<file path="config.mk">
export PLATFORM = ihp-sg13g2
export DESIGN_NAME = cop0_write_sequencer_flat
export DESIGN_NICKNAME = d
export VERILOG_FILES = /design/src/rtl/cop0_write_sequencer_if.sv /design/src/rtl/cop0_write_sequencer.sv /design/src/flat_wrapper.sv
export SDC_FILE = /design/constraint.sdc
export NUM_CORES = 1
export LEC_CHECK = 0
export BUFFER_PORTS_ARGS = -buffer_cell sg13g2_buf_2
export CORE_UTILIZATION = 50
export DETAILED_ROUTE_END_ITERATION = 8
export HOLD_SLACK_MARGIN = 0.03
export PLACE_DENSITY_LB_ADDON = 0.05
export SYNTH_ARGS = -nofsm -noshare
export SYNTH_HDL_FRONTEND = slang
export SYNTH_SLANG_ARGS = --single-unit
export TNS_END_PERCENT = 30
</file>
<file path="constraint.sdc">
create_clock -name clk -period 3.8 [get_ports clk]
set_input_delay 0.19 -clock clk [delete_from_list [all_inputs] [get_ports clk]]
set_output_delay 0.19 -clock clk [all_outputs]
set_load 0.005 [all_outputs]
</file>
<file path="src/rtl/cop0_write_sequencer_if.sv">
// COP0 write sequencer bus: request/ack pairs from the pipeline, forwarded Status/Cause,
// and the single COP0 register-file write port.
// master = pipeline/hazard side, slave = the sequencer itself.
interface cop0_write_sequencer_if;
  logic        exc_req;
  logic [4:0]  exc_code;
  logic [31:0] exc_pc;
  logic        exc_bd;
  logic        exc_ack;
  logic        exc_done;
  logic        eret_req;
  logic        eret_ack;
  logic        mtc0_req;
  logic [4:0]  mtc0_rd;
  logic [2:0]  mtc0_sel;
  logic [31:0] mtc0_data;
  logic        mtc0_ack;
  logic [31:0] status;
  logic [31:0] cause;
  logic        wr_en;
  logic [4:0]  wr_rd;
  logic [2:0]  wr_sel;
  logic [31:0] wr_data;
  logic        busy;

  modport master (
    output exc_req, exc_code, exc_pc, exc_bd, eret_req,
           mtc0_req, mtc0_rd, mtc0_sel, mtc0_data, status, cause,
    input  exc_ack, exc_done, eret_ack, mtc0_ack,
           wr_en, wr_rd, wr_sel, wr_data, busy
  );

  modport slave (
    input  exc_req, exc_code, exc_pc, exc_bd, eret_req,
           mtc0_req, mtc0_rd, mtc0_sel, mtc0_data, status, cause,
    output exc_ack, exc_done, eret_ack, mtc0_ack,
           wr_en, wr_rd, wr_sel, wr_data, busy
  );
endinterface

</file>
<file path="src/rtl/cop0_write_sequencer.sv">
// Arbitrates exception entry / ERET / MTC0 onto the single COP0 write port.
// Latency: MTC0/ERET write 1 cycle after ack; exception writes at +1..+3 (+1..+2 if EXL already set).
// Backpressure: requests are only arbitrated in IDLE; while busy they are ignored and must be held.
module cop0_write_sequencer #(
  parameter logic [4:0] EPC_RD    = 5'd14,
  parameter logic [4:0] CAUSE_RD  = 5'd13,
  parameter logic [4:0] STATUS_RD = 5'd12
) (
  input logic                 clk,
  input logic                 reset,
  cop0_write_sequencer_if.slave bus
);

  typedef enum logic [2:0] {
    IDLE       = 3'd0,
    MTC0       = 3'd1,
    EXC_EPC    = 3'd2,
    EXC_CAUSE  = 3'd3,
    EXC_STATUS = 3'd4,
    ERET       = 3'd5
  } state_t;

  state_t      state_q, state_d;
  logic [4:0]  code_q;
  logic        bd_q;
  logic [31:0] pc_q;
  logic        exl_old_q;
  logic [4:0]  rd_q;
  logic [2:0]  sel_q;
  logic [31:0] data_q;

  logic        in_idle;
  logic        accept_exc;
  logic        accept_eret;
  logic        accept_mtc0;
  logic        wr_en_c;
  logic [4:0]  wr_rd_c;
  logic [2:0]  wr_sel_c;
  logic [31:0] wr_data_c;
  logic        exc_done_c;

  // Acks are decoded from the IDLE state and the live requests, so the winner is
  // acknowledged in the same cycle it is arbitrated; reset forces them low.
  assign in_idle     = (state_q == IDLE) && !reset;
  assign accept_exc  = in_idle && bus.exc_req;
  assign accept_eret = in_idle && !bus.exc_req && bus.eret_req;
  assign accept_mtc0 = in_idle && !bus.exc_req && !bus.eret_req && bus.mtc0_req;

  // State register; reset abandons any in-flight sequence immediately.
  always_ff @(posedge clk or posedge reset) begin
    if (reset) state_q <= IDLE;
    else       state_q <= state_d;
  end

  // Capture the accepted request's operands so the sequence is immune to the
  // pipeline changing them after the ack.
  always_ff @(posedge clk or posedge reset) begin
    if (reset) begin
      code_q    <= '0;
      bd_q      <= 1'b0;
      pc_q      <= '0;
      exl_old_q <= 1'b0;
      rd_q      <= '0;
      sel_q     <= '0;
      data_q    <= '0;
    end else begin
      if (accept_exc) begin
        code_q    <= bus.exc_code;
        bd_q      <= bus.exc_bd;
        pc_q      <= bus.exc_pc;
        exl_old_q <= bus.status[1];
      end
      if (accept_mtc0) begin
        rd_q   <= bus.mtc0_rd;
        sel_q  <= bus.mtc0_sel;
        data_q <= bus.mtc0_data;
      end
    end
  end

  // Next-state and write-port decode. Cause/Status writes merge into the live
  // forwarded values so concurrent hardware updates to other bits are kept.
  always_comb begin
    state_d    = state_q;
    wr_en_c    = 1'b0;
    wr_rd_c    = 5'd0;
    wr_sel_c   = 3'd0;
    wr_data_c  = 32'd0;
    exc_done_c = 1'b0;
    case (state_q)
      IDLE: begin
        if (accept_exc)       state_d = bus.status[1] ? EXC_CAUSE : EXC_EPC;
        else if (accept_eret) state_d = ERET;
        else if (accept_mtc0) state_d = MTC0;
      end
      MTC0: begin
        wr_en_c   = 1'b1;
        wr_rd_c   = rd_q;
        wr_sel_c  = sel_q;
        wr_data_c = data_q;
        state_d   = IDLE;
      end
      EXC_EPC: begin
        wr_en_c   = 1'b1;
        wr_rd_c   = EPC_RD;
        wr_data_c = bd_q ? (pc_q - 32'd4) : pc_q;
        state_d   = EXC_CAUSE;
      end
      EXC_CAUSE: begin
        wr_en_c        = 1'b1;
        wr_rd_c        = CAUSE_RD;
        wr_data_c      = bus.cause;
        wr_data_c[6:2] = code_q;
        // BD only describes the new EPC; with EXL already set EPC is untouched.
        if (!exl_old_q) wr_data_c[31] = bd_q;
        state_d        = EXC_STATUS;
      end
      EXC_STATUS: begin
        wr_en_c    = 1'b1;
        wr_rd_c    = STATUS_RD;
        wr_data_c  = bus.status | 32'h0000_0002;
        exc_done_c = 1'b1;
        state_d    = IDLE;
      end
      ERET: begin
        wr_en_c   = 1'b1;
        wr_rd_c   = STATUS_RD;
        wr_data_c = bus.status;
        // ERL takes precedence over EXL when leaving an exception level.
        if (bus.status[2]) wr_data_c[2] = 1'b0;
        else               wr_data_c[1] = 1'b0;
        state_d   = IDLE;
      end
      default: state_d = IDLE;
    endcase
  end

  assign bus.exc_ack  = accept_exc;
  assign bus.eret_ack = accept_eret;
  assign bus.mtc0_ack = accept_mtc0;
  assign bus.exc_done = exc_done_c;
  assign bus.wr_en    = wr_en_c;
  assign bus.wr_rd    = wr_rd_c;
  assign bus.wr_sel   = wr_sel_c;
  assign bus.wr_data  = wr_data_c;
  assign bus.busy     = (state_q != IDLE);

endmodule

</file>
<file path="src/flat_wrapper.sv">
// flat-port wrapper written by rule: the top's interface ports become plain ports
module cop0_write_sequencer_flat 
#(
  parameter logic [4:0] EPC_RD    = 5'd14,
  parameter logic [4:0] CAUSE_RD  = 5'd13,
  parameter logic [4:0] STATUS_RD = 5'd12
)
  (clk, reset, bus_exc_req, bus_exc_code, bus_exc_pc, bus_exc_bd, bus_eret_req, bus_mtc0_req, bus_mtc0_rd, bus_mtc0_sel, bus_mtc0_data, bus_status, bus_cause, bus_exc_ack, bus_exc_done, bus_eret_ack, bus_mtc0_ack, bus_wr_en, bus_wr_rd, bus_wr_sel, bus_wr_data, bus_busy);
  cop0_write_sequencer_if bus_i ();
  input logic clk;
  input logic reset;
  input wire logic [$bits(bus_i.exc_req)-1:0] bus_exc_req;
  input wire logic [$bits(bus_i.exc_code)-1:0] bus_exc_code;
  input wire logic [$bits(bus_i.exc_pc)-1:0] bus_exc_pc;
  input wire logic [$bits(bus_i.exc_bd)-1:0] bus_exc_bd;
  input wire logic [$bits(bus_i.eret_req)-1:0] bus_eret_req;
  input wire logic [$bits(bus_i.mtc0_req)-1:0] bus_mtc0_req;
  input wire logic [$bits(bus_i.mtc0_rd)-1:0] bus_mtc0_rd;
  input wire logic [$bits(bus_i.mtc0_sel)-1:0] bus_mtc0_sel;
  input wire logic [$bits(bus_i.mtc0_data)-1:0] bus_mtc0_data;
  input wire logic [$bits(bus_i.status)-1:0] bus_status;
  input wire logic [$bits(bus_i.cause)-1:0] bus_cause;
  output wire logic [$bits(bus_i.exc_ack)-1:0] bus_exc_ack;
  output wire logic [$bits(bus_i.exc_done)-1:0] bus_exc_done;
  output wire logic [$bits(bus_i.eret_ack)-1:0] bus_eret_ack;
  output wire logic [$bits(bus_i.mtc0_ack)-1:0] bus_mtc0_ack;
  output wire logic [$bits(bus_i.wr_en)-1:0] bus_wr_en;
  output wire logic [$bits(bus_i.wr_rd)-1:0] bus_wr_rd;
  output wire logic [$bits(bus_i.wr_sel)-1:0] bus_wr_sel;
  output wire logic [$bits(bus_i.wr_data)-1:0] bus_wr_data;
  output wire logic [$bits(bus_i.busy)-1:0] bus_busy;
  assign bus_i.exc_req = bus_exc_req;
  assign bus_i.exc_code = bus_exc_code;
  assign bus_i.exc_pc = bus_exc_pc;
  assign bus_i.exc_bd = bus_exc_bd;
  assign bus_i.eret_req = bus_eret_req;
  assign bus_i.mtc0_req = bus_mtc0_req;
  assign bus_i.mtc0_rd = bus_mtc0_rd;
  assign bus_i.mtc0_sel = bus_mtc0_sel;
  assign bus_i.mtc0_data = bus_mtc0_data;
  assign bus_i.status = bus_status;
  assign bus_i.cause = bus_cause;
  assign bus_exc_ack = bus_i.exc_ack;
  assign bus_exc_done = bus_i.exc_done;
  assign bus_eret_ack = bus_i.eret_ack;
  assign bus_mtc0_ack = bus_i.mtc0_ack;
  assign bus_wr_en = bus_i.wr_en;
  assign bus_wr_rd = bus_i.wr_rd;
  assign bus_wr_sel = bus_i.wr_sel;
  assign bus_wr_data = bus_i.wr_data;
  assign bus_busy = bus_i.busy;
  cop0_write_sequencer #(.EPC_RD(EPC_RD), .CAUSE_RD(CAUSE_RD), .STATUS_RD(STATUS_RD)) u_core (.clk(clk), .reset(reset), .bus(bus_i));
endmodule
</file>
After elaboration in Yosys (flattened, before gate mapping)
Index checks and enable logic that the tools add are counted.
- mux-type cells: 13
- reduce and logical (&&, ||, !) cells: 13
- equal/unequal tests: 6
- $add $sub $neg: 1
- operators with widths (cell ; count):
    $pmux W32 S5 ; 1
    $mux W32 ; 1
    $sub A32 B3 Y32 const B ; 1
    $pmux W5 S4 ; 1
    $mux W3 ; 4
    $pmux W3 S3 ; 1
    $eq A3 B2 Y1 const B ; 2
    $eq A3 B3 Y1 const B ; 2
    $logic_and A1 B1 Y1 ; 6
    $mux W1 ; 5
    $reduce_or A5 Y1 ; 1
    $ne A4 B4 Y1 const B ; 1
    $eq A3 B1 Y1 const B ; 1
    $logic_not A1 Y1 ; 3
    $logic_not A3 Y1 ; 1
    $reduce_bool A3 Y1 ; 1
    $reduce_or A2 Y1 ; 1
- input bits: 147
- logic and storage cells: 41
- bits in registers: 82
- output and inout port bits: 46

Logic depth before layout (Yosys ltp)
Gate-level depths: netlist of the first run.
- depth in word-level cells: 9
- gate-level depth with buffers: 8
- depth with buffers taken out: 5

Least setup slack after synthesis of the first run
No wires, ideal clock.
- kind: input -> register
- start point: input reset
- end point: register u_core.data_q[5]
- path slack: 1.596 ns
- path buffers: 2
- cell stages on the path: 6
- arrival: 2.087 ns
- setup time: 0.118 ns
- path through: inv_1 > and2_1 > nand3_1 > buf_2 > buf_4 > mux2_1
- longest elaborated chain between the ends: 5
- RTL lines (item ; RTL line ; source):
    from (decl) ; flat_wrapper.sv:11 ; input logic reset;
    $logic_not A1 Y1 ; cop0_write_sequencer.sv:44 ; assign in_idle = (state_q == IDLE) && !reset;
    $logic_and A1 B1 Y1 ; cop0_write_sequencer.sv:44 ;
    $logic_and A1 B1 Y1 (3 in series) ; cop0_write_sequencer.sv:47 ; assign accept_mtc0 = in_idle && !bus.exc_req && !bus.eret_req && bus.mtc0_req;
    to (signal assigned) ; cop0_write_sequencer.sv:76 ; data_q <= bus.mtc0_data;
    to (decl) ; cop0_write_sequencer.sv:30 ; logic [31:0] data_q;
No other way between the ends.
A chain may end at the register's enable or synchronous reset.

Worst setup path after layout of the first run
- start point: register u_core.pc_q[6]
- end point: output bus_wr_data[24]
- longest elaborated chain between the ends: 3
- RTL lines (item ; RTL line ; source):
    from (decl) ; cop0_write_sequencer.sv:26 ; logic [31:0] pc_q;
    from (signal assigned) ; cop0_write_sequencer.sv:70 ; pc_q <= bus.exc_pc;
    $sub A32 B3 Y32 ; cop0_write_sequencer.sv:106 ; wr_data_c = bd_q ? (pc_q - 32'd4) : pc_q;
    $mux W32 ; cop0_write_sequencer.sv:106 ;
    $pmux W32 S5 ; cop0_write_sequencer.sv:90 ; case (state_q)
    to (decl) ; flat_wrapper.sv:30 ; output wire logic [$bits(bus_i.wr_data)-1:0] bus_wr_data;
No other way between the ends.

==> qor.csv, run 1 <==
stage,metric,value,unit
clock_tree,CTS-repair resized insts,0,
synthesis,Ys Warns,1,
floorplan,tap cells,0,
synthesis,top_reg_cell synth,dfrbpq_1,
synthesis,mean area per synthesized cell,20.2,um2
worst_setup_path,CP endpoint kind,output port,
worst_setup_path,CP Launch Type,flop,
sta,Fmax,461,MHz
job,maxcap violations,0,
sta,Tmin final,2.17,ns
power_and_ir_drop,NetSw,1.06,mW
power_and_ir_drop,Comb pwr share,35.5,%
sta,final setup vio count,0,
floorplan,Die Y,166,um
synthesis,"FF+latch count, synth",82,
global_route,GRT Overall Usage,9.40,%
clock_tree,Root Driver,buf_4,
clock_tree,"Clk Latency, worst-skew pair",0.33,ns
cells_and_area,"most common cell after layout, fill and taps aside",buf_2,
route,number of nets with antenna violations after routing,0,
worst_setup_path,Slowest cell on crit path,nand4_1,
placement,RD Place Congestion,0.569,
global_route,largest net degree at the start of global routing,17,
worst_setup_path,reg2reg setup slack,1.96,ns
route,via count,4075,
sta,Tcrit/Tclk final,57.1,%
worst_setup_path,Crit Path Category,flop to output port,
global_route,total congestion overflow,0,
placement,Port Buffers,187,
worst_setup_path,worst endpoint required time,3.61,ns
floorplan,Initial Utilization,51.2,%
route,drt via density,5.76,
power_and_ir_drop,peak supply drop,0.00505,V
floorplan,# rows,34,
power_and_ir_drop,sequential fraction of design power,50.2,%
power_and_ir_drop,internal power,2.88,mW
power_and_ir_drop,P per Cell Area,342,nW/um2
sta,RSZ-0062 raised after global routing,no,
synthesis,Mapped Area,8620,um2
status,outcome,finished with violations,
worst_setup_path,Crit path arrival time,1.98,ns
cells_and_area,Layout Nets,842,
cells_and_area,final core utilization,68.3,%
clock_tree,clk buf depth,2,
worst_hold_path,Hold/Removal Path Class,input pin to flop,
clock_tree,CTS tree,done,
clock_tree,Worst-path clk slew,0.04,ns
worst_setup_path,crit-path cells,nor4_2 > nand4_1 > nor3_1 > xnor2_1 > o21ai_1 > buf_2,
worst_setup_path,crit-path max FO,8,
sta,"Hold Violations, Final",0,
sta,setup total negative slack,0,ns
sta,Slew @ Worst Pin,0.651,ns
power_and_ir_drop,switching share of power,26.9,%
placement,dpl ws,1.95,ns
clock_tree,clk sink count,82,
clock_tree,H-tree levels,4,
route,First-pass DRT Iterations,4,
floorplan,core footprint,16800,um2
placement,dpl hpwl,15800,um
route,WL final,19800,um
synthesis,Yosys cell types,31,
floorplan,# IOs,193,
sta,final worst slack,1.63,ns
worst_setup_path,critical path's largest stage delay,0.59,ns
status,failing checks,max-fanout violations,
sta,Slew Limit Fails,0,
cells_and_area,P&R area growth vs syn,33.4,%
route,number of DRC markers in iteration 0,168,
global_route,vias in the first global route,4169,
synthesis,Synth Instances,427,
route,Wirelength per Cell,28.0,um
power_and_ir_drop,Clk pwr share,14.4,%
floorplan,Die ar.,27700,um2
route,DRC Markers,0,
power_and_ir_drop,static leakage,425,nW
cells_and_area,most frequent cells in the layout,"187 x buf_2, 107 x mux2_1, 82 x dfrbpq_1",
sta,worst rel slew slack,74.0,%
cells_and_area,# diodes,0,
global_route,global-route wire length before repair,29500,um
synthesis,post-synth net total,574,
synthesis,sequential element share of the synthesized area,46.6,%
floorplan,die width,166,um
sta,max-fanout violation count,1,
clock_tree,CTS Buf Count,17,
sta,clk_skew,0.00687,ns
cells_and_area,proportion of layout cells with a drive suffix above 1,31.4,%
global_route,initial antenna violation count,0,
[area by class of cell]
type | instances | area (um2)
Fill cell | 799 | 5340
Multi-Input combinational cell | 300 | 4100
Sequential cell | 82 | 4020
Timing Repair Buffer | 284 | 2860
Clock buffer | 17 | 392
Clock inverter | 14 | 76.2
Inverter | 10 | 54.4
[through the flow]
stage,instances,hold slack [ns],power (mW),cell area (um2)
finish,707,0.0508,3.94,11500
CTS,656,0.0320,3.92,10700
global placement,625,0.308,3.32,10200
detailed placement,625,0.309,3.35,10200
global route,707,0.0297,4.16,11500
floorplan,427,0.297,2.89,8620
[critical path: cells and delay by family (launching register included)]
kind	cells	cell delay, ns
AND/OR/NAND/NOR	3	1.05
flip-flops	1	0.25
XOR/XNOR	1	0.14
AO/OA/AOI/OAI	1	0.11
buffers and inverters	1	0.10
[sequential cells by signal (all words and copies together) (netlist names)]
signal	count
u_core.bd_q	1
u_core.sel_q	3
u_core.data_q	32
u_core.rd_q	5
u_core.pc_q	32
u_core.state_q	3
u_core.code_q	5
u_core.exl_old_q	1
[cell usage after synthesis (all sizes together) (4+ instances only)]
cell	n	area share, %
a21oi	12	1.3
a22oi	31	3.9
and2	7	0.74
buf	35	5.2
dfrbpq	82	47
inv	10	0.63
mux2	107	23
nand2	9	0.80
nand2b	5	0.53
nand3	4	0.42
nor2	9	0.76
nor2b	6	0.63
nor3	8	1.2
nor4	19	3.9
o21ai	37	3.9
or2	9	0.97
or3	4	0.59
or4	5	0.84
xnor2	21	3.5
xor2	4	0.67
[kinds of logic (layout without fill, tap and decap cells)]
group           after synthesis  after routing  share of synthesized area (%)
simple gates                 87             87                           11.6
mux                         107            107                           22.5
compound gates               81             81                           9.20
buf+inv                      45            325                           5.85
flops                        82             82                           46.6
xor+xnor                     25             25                           4.21
[routing by layer]
metal | wire length (um) | GRT usage [%] | vias to the layer above | part of all wire (%)
Metal1 | - | - | 2163 | -
Metal2 | 11100 | 24.1 | 1873 | 56
Metal3 | 8580 | 14.6 | 39 | 43
Metal4 | 161 | 0 | 0 | 0.81
Metal5 | 0 | 0 | - | 0
[final timing paths]
| check | start | endpoint | cells past startpoint |
|---|---|---|---|
| setup / recovery | u_core.pc_q[6]$_DFFE_PP0P_ | bus_wr_data[24] | 6 |
| hold reg to reg | u_core.code_q[3]$_DFFE_PP0P_ | u_core.code_q[3]$_DFFE_PP0P_ | 1 |
| max in group asynchronous | reset | u_core.pc_q[10]$_DFFE_PP0P_ | 6 |
| setup reg to reg | u_core.state_q[1]$_DFFE_PP0P_ | u_core.data_q[21]$_DFFE_PP0P_ | 7 |
| min in group asynchronous | reset | u_core.rd_q[3]$_DFFE_PP0P_ | 2 |
| hold / removal | bus_exc_pc[28] | u_core.pc_q[28]$_DFFE_PP0P_ | 2 |
[power by group through the flow]
stage	sequential, mW	combinational [mW]	clock [mW]
final	1.97	1.40	0.565
after floorplan	1.92	0.971	0
after global placement	1.98	1.34	0
after global routing	2.02	1.53	0.615
after detailed placement	1.99	1.36	0
after CTS	1.98	1.37	0.577
[what timing repair did]
action                                 in CTS  in global routing
endpoints found under the hold margin       0                 51
hold buffers                                0                 51
setup buffers                               0                  0
(Power assumes the default switching activity.)
==> inputs of run 2 (changes only) <==
==> constraint.sdc (replaced) <==
create_clock -name clk -period 2.2 [get_ports clk]
set_input_delay 0.11 -clock clk [delete_from_list [all_inputs] [get_ports clk]]
set_output_delay 0.11 -clock clk [all_outputs]
set_load 0.005 [all_outputs]
==> qor.csv, run 2 (synthesized netlist as in run 1, its figures left out) <==
stage,metric,value,unit
worst_setup_path,Crit path arrival time,1.89,ns
placement,dpl hpwl,16200,um
sta,Tcrit/Tclk final,91.1,%
clock_tree,CTS-repair resized insts,0,
placement,Port Buffers,187,
sta,max-fanout violation count,1,
global_route,total congestion overflow,0,
sta,clk_skew,0.00503,ns
floorplan,# IOs,193,
worst_setup_path,CP endpoint kind,output port,
route,First-pass DRT Iterations,4,
worst_setup_path,reg2reg setup slack,0.75,ns
cells_and_area,Layout Nets,876,
sta,worst rel slew slack,79.4,%
global_route,vias in the first global route,4690,
global_route,GRT Overall Usage,10.2,%
sta,RSZ-0062 raised after global routing,no,
power_and_ir_drop,P per Cell Area,571,nW/um2
job,maxcap violations,0,
floorplan,Die Y,166,um
floorplan,die width,166,um
worst_setup_path,CP Launch Type,flop,
sta,hold_ws,0.0903,ns
route,Metal3 WL post-DR,8970,um
cells_and_area,P&R area growth vs syn,39.6,%
power_and_ir_drop,static leakage,409,nW
route,via count,4276,
route,number of nets with antenna violations after routing,0,
worst_setup_path,r2r startpoint,u_core.state_q[1]$_DFFE_PP0P_,
global_route,global-route wire length before repair,32300,um
sta,"Hold Violations, Final",0,
route,DRC Markers,0,
cells_and_area,FF/Latch Area,4020,um2
clock_tree,"Clk Latency, worst-skew pair",0.34,ns
clock_tree,Worst-path clk slew,0.03,ns
worst_setup_path,beginning of the critical path,u_core.state_q[0]$_DFFE_PP0P_,
clock_tree,H-tree levels,4,
worst_setup_path,r2r endpoint,u_core.pc_q[0]$_DFFE_PP0P_,
global_route,largest net degree at the start of global routing,17,
route,WL final,21100,um
worst_hold_path,Hold/Removal Path Class,input pin to flop,
status,failing checks,max-fanout violations,
floorplan,# rows,34,
cells_and_area,multi-input logic area,4100,um2
sta,setup total negative slack,0,ns
clock_tree,post-CTS setup buffers,0,
route,DR WL Metal4,318,um
clock_tree,Root Driver,buf_4,
route,Wirelength per Cell,28.5,um
floorplan,Die ar.,27700,um2
cells_and_area,Fill cells,727,
clock_tree,clk buf depth,2,
worst_setup_path,crit-path max FO,8,
floorplan,tap cells,0,
worst_setup_path,worst endpoint required time,2.09,ns
cells_and_area,# diodes,0,
route,Metal2 WL,11800,um
sta,Tmin final,2.00,ns
worst_setup_path,Crit Path Category,flop to output port,
power_and_ir_drop,peak supply drop,0.0121,V
floorplan,Initial Utilization,51.2,%
clock_tree,CTS tree,done,
sta,final setup vio count,0,
route,drt via density,5.77,
route,number of DRC markers in iteration 0,221,
worst_setup_path,worst reg2reg path depth,6,
cells_and_area,"most common cell after layout, fill and taps aside",buf_2,
floorplan,core footprint,16800,um2
clock_tree,CTS Buf Count,17,
sta,Fmax,499,MHz
global_route,initial antenna violation count,0,
cells_and_area,Top Registers,"u_core.data_q (32), u_core.pc_q (32)",
status,outcome,finished with violations,
worst_setup_path,CP Capture Point,bus_wr_data[10],
clock_tree,clk sink count,82,
cells_and_area,most frequent cells in the layout,"192 x buf_2, 107 x mux2_1, 82 x dfrbpq_1",
sta,Slew @ Worst Pin,0.518,ns
cells_and_area,proportion of layout cells with a drive suffix above 1,30.8,%
placement,RD Place Congestion,0.569,
sta,Slew Limit Fails,0,
## run 2: changes by cell type in the layout (fill, tap and decap cells not counted), sizes merged
cell / before / now
buf: 250 / 254
dlygate4sd3: 51 / 81
## run 2: worst max-delay path: stages, from the launching register on
cell and delay [ns]:
dfrbpq_1 0.19, buf_1 0.18, inv_1 0.17, nor2_1 0.43, buf_1 0.30, a22oi_1 0.11, o21ai_1 0.07, buf_2 0.10
## run 2: worst min path at each step
stage,start,endpoint,slack (ns),cells past startpoint
floorplan,bus_status[1],u_core.state_q[0]$_DFFE_PP0P_,0.23,2
global placement,bus_exc_code[3],u_core.code_q[3]$_DFFE_PP0P_,0.30,2
detailed placement,bus_exc_code[1],u_core.code_q[1]$_DFFE_PP0P_,0.30,2
CTS,bus_mtc0_req,u_core.state_q[0]$_DFFE_PP0P_,0.06,4
global route,bus_mtc0_req,u_core.state_q[0]$_DFFE_PP0P_,0.09,4
finish,bus_mtc0_req,u_core.state_q[0]$_DFFE_PP0P_,0.09,4
## run 2: layout make-up
cell class / instances / area share [%]
inverter: 10 / 0.452
multi-input combinational: 300 / 34.1
clock inverter: 14 / 0.633
timing repair buffer: 318 / 28.2
clock buffer: 17 / 3.25
sequential: 82 / 33.4
## run 2: metal layers
metal	track usage [%]	share of wire (%)
Metal3	15.4	43
Metal2	26.9	56
Metal4	0.0655	1.5
Metal5	0	0
## run 2: timing repair
action,in CTS,in global routing
endpoints found under the hold margin,81,0
endpoints found under the setup margin,0,0
hold buffers,81,0
## run 2: power by group
group / switching (mW) / total [mW] / internal, mW
registers: 0.380 / 3.42 / 3.04
logic: 1.07 / 2.47 / 1.40
clock network: 0.423 / 0.991 / 0.568
total: 1.87 / 6.88 / 5.01
## run 2: metrics by stage
step	instance area [um2]	total power, mW	util, %	cells	setup slack (ns)
after floorplan	8620	4.99	-	427	0.0757
after global placement	10200	5.75	60.9	629	0.575
after detailed placement	10200	5.81	60.9	629	0.541
after CTS	12000	6.91	71.5	741	0.173
after global routing	12000	7.27	71.5	741	0.0175
final	12000	6.88	71.5	741	0.195
==> inputs of run 3 (changes only) <==
--- a/config.mk
+++ b/config.mk
@@ -8,6 +8,7 @@
 export BUFFER_PORTS_ARGS = -buffer_cell sg13g2_buf_2
 export CORE_UTILIZATION = 50
 export DETAILED_ROUTE_END_ITERATION = 8
+export GPL_TIMING_DRIVEN = 0
 export HOLD_SLACK_MARGIN = 0.03
 export PLACE_DENSITY_LB_ADDON = 0.05
 export SYNTH_ARGS = -nofsm -noshare
==> qor.csv, run 3 (synthesized netlist as in run 1, its figures left out) <==
stage,metric,value,unit
placement,placed insts,657,
status,failing checks,max-fanout violations,
sta,final setup vio count,0,
job,maxcap violations,0,
cells_and_area,"most common cell after layout, fill and taps aside",buf_2,
power_and_ir_drop,peak supply drop,0.0189,V
status,outcome,finished with violations,
global_route,vias in the first global route,4809,
worst_setup_path,crit-path cells,buf_4 > buf_1 > nor2b_2 > nand2_1 > buf_2 > buf_1 > buf_2 > buf_1 > o21ai_1 > buf_2,
worst_setup_path,Buf/Inv on CP,7,
cells_and_area,Final Non-Filler Cells,769,
route,number of DRC markers in iteration 0,235,
worst_setup_path,CP Launch Type,flop,
sta,max-fanout violation count,1,
floorplan,die width,166,um
worst_setup_path,beginning of the critical path,u_core.state_q[1]$_DFFE_PP0P_,
route,DRC Markers,0,
placement,dpl hpwl,18000,um
global_route,total congestion overflow,0,
placement,RD Place Congestion,0.565,
route,WL final,23100,um
cells_and_area,Layout Nets,904,
global_route,GRT Overall Usage,11.2,%
worst_setup_path,r2r endpoint,u_core.data_q[14]$_DFFE_PP0P_,
power_and_ir_drop,sequential fraction of design power,47.9,%
cells_and_area,most frequent cells in the layout,"195 x buf_2, 107 x mux2_1, 82 x dfrbpq_1",
route,via count,4381,
cells_and_area,Top Registers,"u_core.data_q (32), u_core.pc_q (32)",
worst_setup_path,crit-path max FO,8,
clock_tree,H-tree levels,4,
sta,RSZ-0062 raised after global routing,no,
worst_setup_path,worst reg2reg path depth,9,
floorplan,core footprint,16800,um2
worst_hold_path,Hold/Removal Path Class,input pin to flop,
power_and_ir_drop,Clk pwr share,14.0,%
placement,Placed Instance Area,10600,um2
worst_setup_path,CP Capture Point,bus_wr_data[27],
power_and_ir_drop,switching share of power,27.9,%
route,First-pass DRT Iterations,4,
sta,Slew Limit Fails,0,
worst_setup_path,reg2reg setup slack,0.65,ns
clock_tree,Worst-path clk slew,0.04,ns
power_and_ir_drop,internal power,5.12,mW
floorplan,# IOs,193,
worst_setup_path,r2r startpoint,u_core.state_q[1]$_DFFE_PP0P_,
sta,Tcrit/Tclk final,92.1,%
sta,Tmin final,2.03,ns
floorplan,tap cells,0,
placement,dpl ws,0.532,ns
worst_setup_path,Crit path arrival time,1.92,ns
global_route,initial antenna violation count,0,
sta,"Hold Violations, Final",0,
power_and_ir_drop,"Power, Total",7.10,mW
power_and_ir_drop,Comb pwr share,38.2,%
cells_and_area,P&R area growth vs syn,44.1,%
power_and_ir_drop,P per Cell Area,572,nW/um2
route,drt via density,5.70,
worst_setup_path,worst endpoint required time,2.09,ns
floorplan,Die Y,166,um
sta,Slew @ Worst Pin,0.285,ns
clock_tree,"Clk Latency, worst-skew pair",0.34,ns
cells_and_area,final instance area,12400,um2
route,Wirelength per Cell,30.0,um
clock_tree,clk sink count,82,
floorplan,Initial Utilization,51.2,%
floorplan,# rows,34,
clock_tree,CTS Buf Count,17,
placement,Port Buffers,187,
sta,Fmax,494,MHz
sta,final worst slack,0.174,ns
power_and_ir_drop,static leakage,388,nW
route,number of nets with antenna violations after routing,0,
cells_and_area,# diodes,0,
worst_setup_path,Slowest cell on crit path,buf_1,
global_route,global-route wire length before repair,34700,um
worst_setup_path,CP endpoint kind,output port,
worst_setup_path,Crit. path cell count,10,
worst_setup_path,"CP delay by family, top",buffers and inverters,
sta,worst rel slew slack,88.6,%
floorplan,Die ar.,27700,um2
worst_setup_path,Crit Path Category,flop to output port,
clock_tree,Root Driver,buf_4,
global_route,largest net degree at the start of global routing,17,
sta,setup total negative slack,0,ns
power_and_ir_drop,NetSw,1.98,mW
cells_and_area,proportion of layout cells with a drive suffix above 1,32.2,%
clock_tree,clk buf depth,2,
clock_tree,CTS tree,done,
cells_and_area,Fill cells,727,
sta,clk_skew,0.00352,ns
worst_setup_path,critical path's largest stage delay,0.19,ns
run 3: how the worst min path moves through the flow:
stage | endpoint | slack (ns) | cells after the start | start
after detailed placement | u_core.code_q[3]$_DFFE_PP0P_ | 0.30 | 2 | bus_exc_code[3]
after global placement | u_core.code_q[3]$_DFFE_PP0P_ | 0.30 | 2 | bus_exc_code[3]
after global routing | u_core.state_q[0]$_DFFE_PP0P_ | 0.05 | 4 | bus_mtc0_req
final | u_core.state_q[0]$_DFFE_PP0P_ | 0.07 | 4 | bus_mtc0_req
after floorplan | u_core.state_q[0]$_DFFE_PP0P_ | 0.23 | 2 | bus_status[1]
after CTS | u_core.state_q[0]$_DFFE_PP0P_ | 0.05 | 4 | bus_mtc0_req
run 3: cell type report:
class | count | area, um2 | share of cell area [%]
plain buffers | 35 | 450 | 3.62
flip-flops and latches | 82 | 4020 | 32.3
clock buffers | 17 | 392 | 3.15
repair buffers | 311 | 3330 | 26.8
inverters | 10 | 54.4 | 0.438
clock inverters | 14 | 76.2 | 0.613
multi-input cells | 300 | 4110 | 33.0
run 3: worst min-delay path: cells and delay by family:
family / cells / cell delay (ns)
and+or+nand+nor: 2 / 0.12
AOI/OAI and AO/OA: 1 / 0.08
buffers and inverters: 1 / 0.06
run 3: routing by layer:
metal,vias up,wire [um],global-route usage (%)
Metal5,-,0,0
Metal4,0,262,0.180
Metal3,54,9960,17.1
Metal2,2036,12900,29.1
Metal1,2291,-,-
run 3: what timing repair did:
item,4_1_cts,5_1_grt
resized for setup,0,1
setup buffers,0,0
hold buffers,81,0
hold endpoints to repair,81,0
setup endpoints to repair,0,13
run 3: power groups by stage:
stage	clock network, mW	logic (mW)	registers [mW]
4_1_cts	1.01	2.69	3.40
6_report	0.993	2.71	3.40
5_1_grt	1.07	2.96	3.46
2_1_floorplan	0	1.68	3.31
3_5_place_dp	0	2.58	3.42
3_3_place_gp	0	2.44	3.40
run 3: metrics by stage:
stage               hold WS [ns]  utilization, %
global route              0.0532            73.8
floorplan                  0.230               -
finish                    0.0662            73.8
detailed placement         0.303            63.1
CTS                       0.0512            73.8
global placement           0.302            61.3
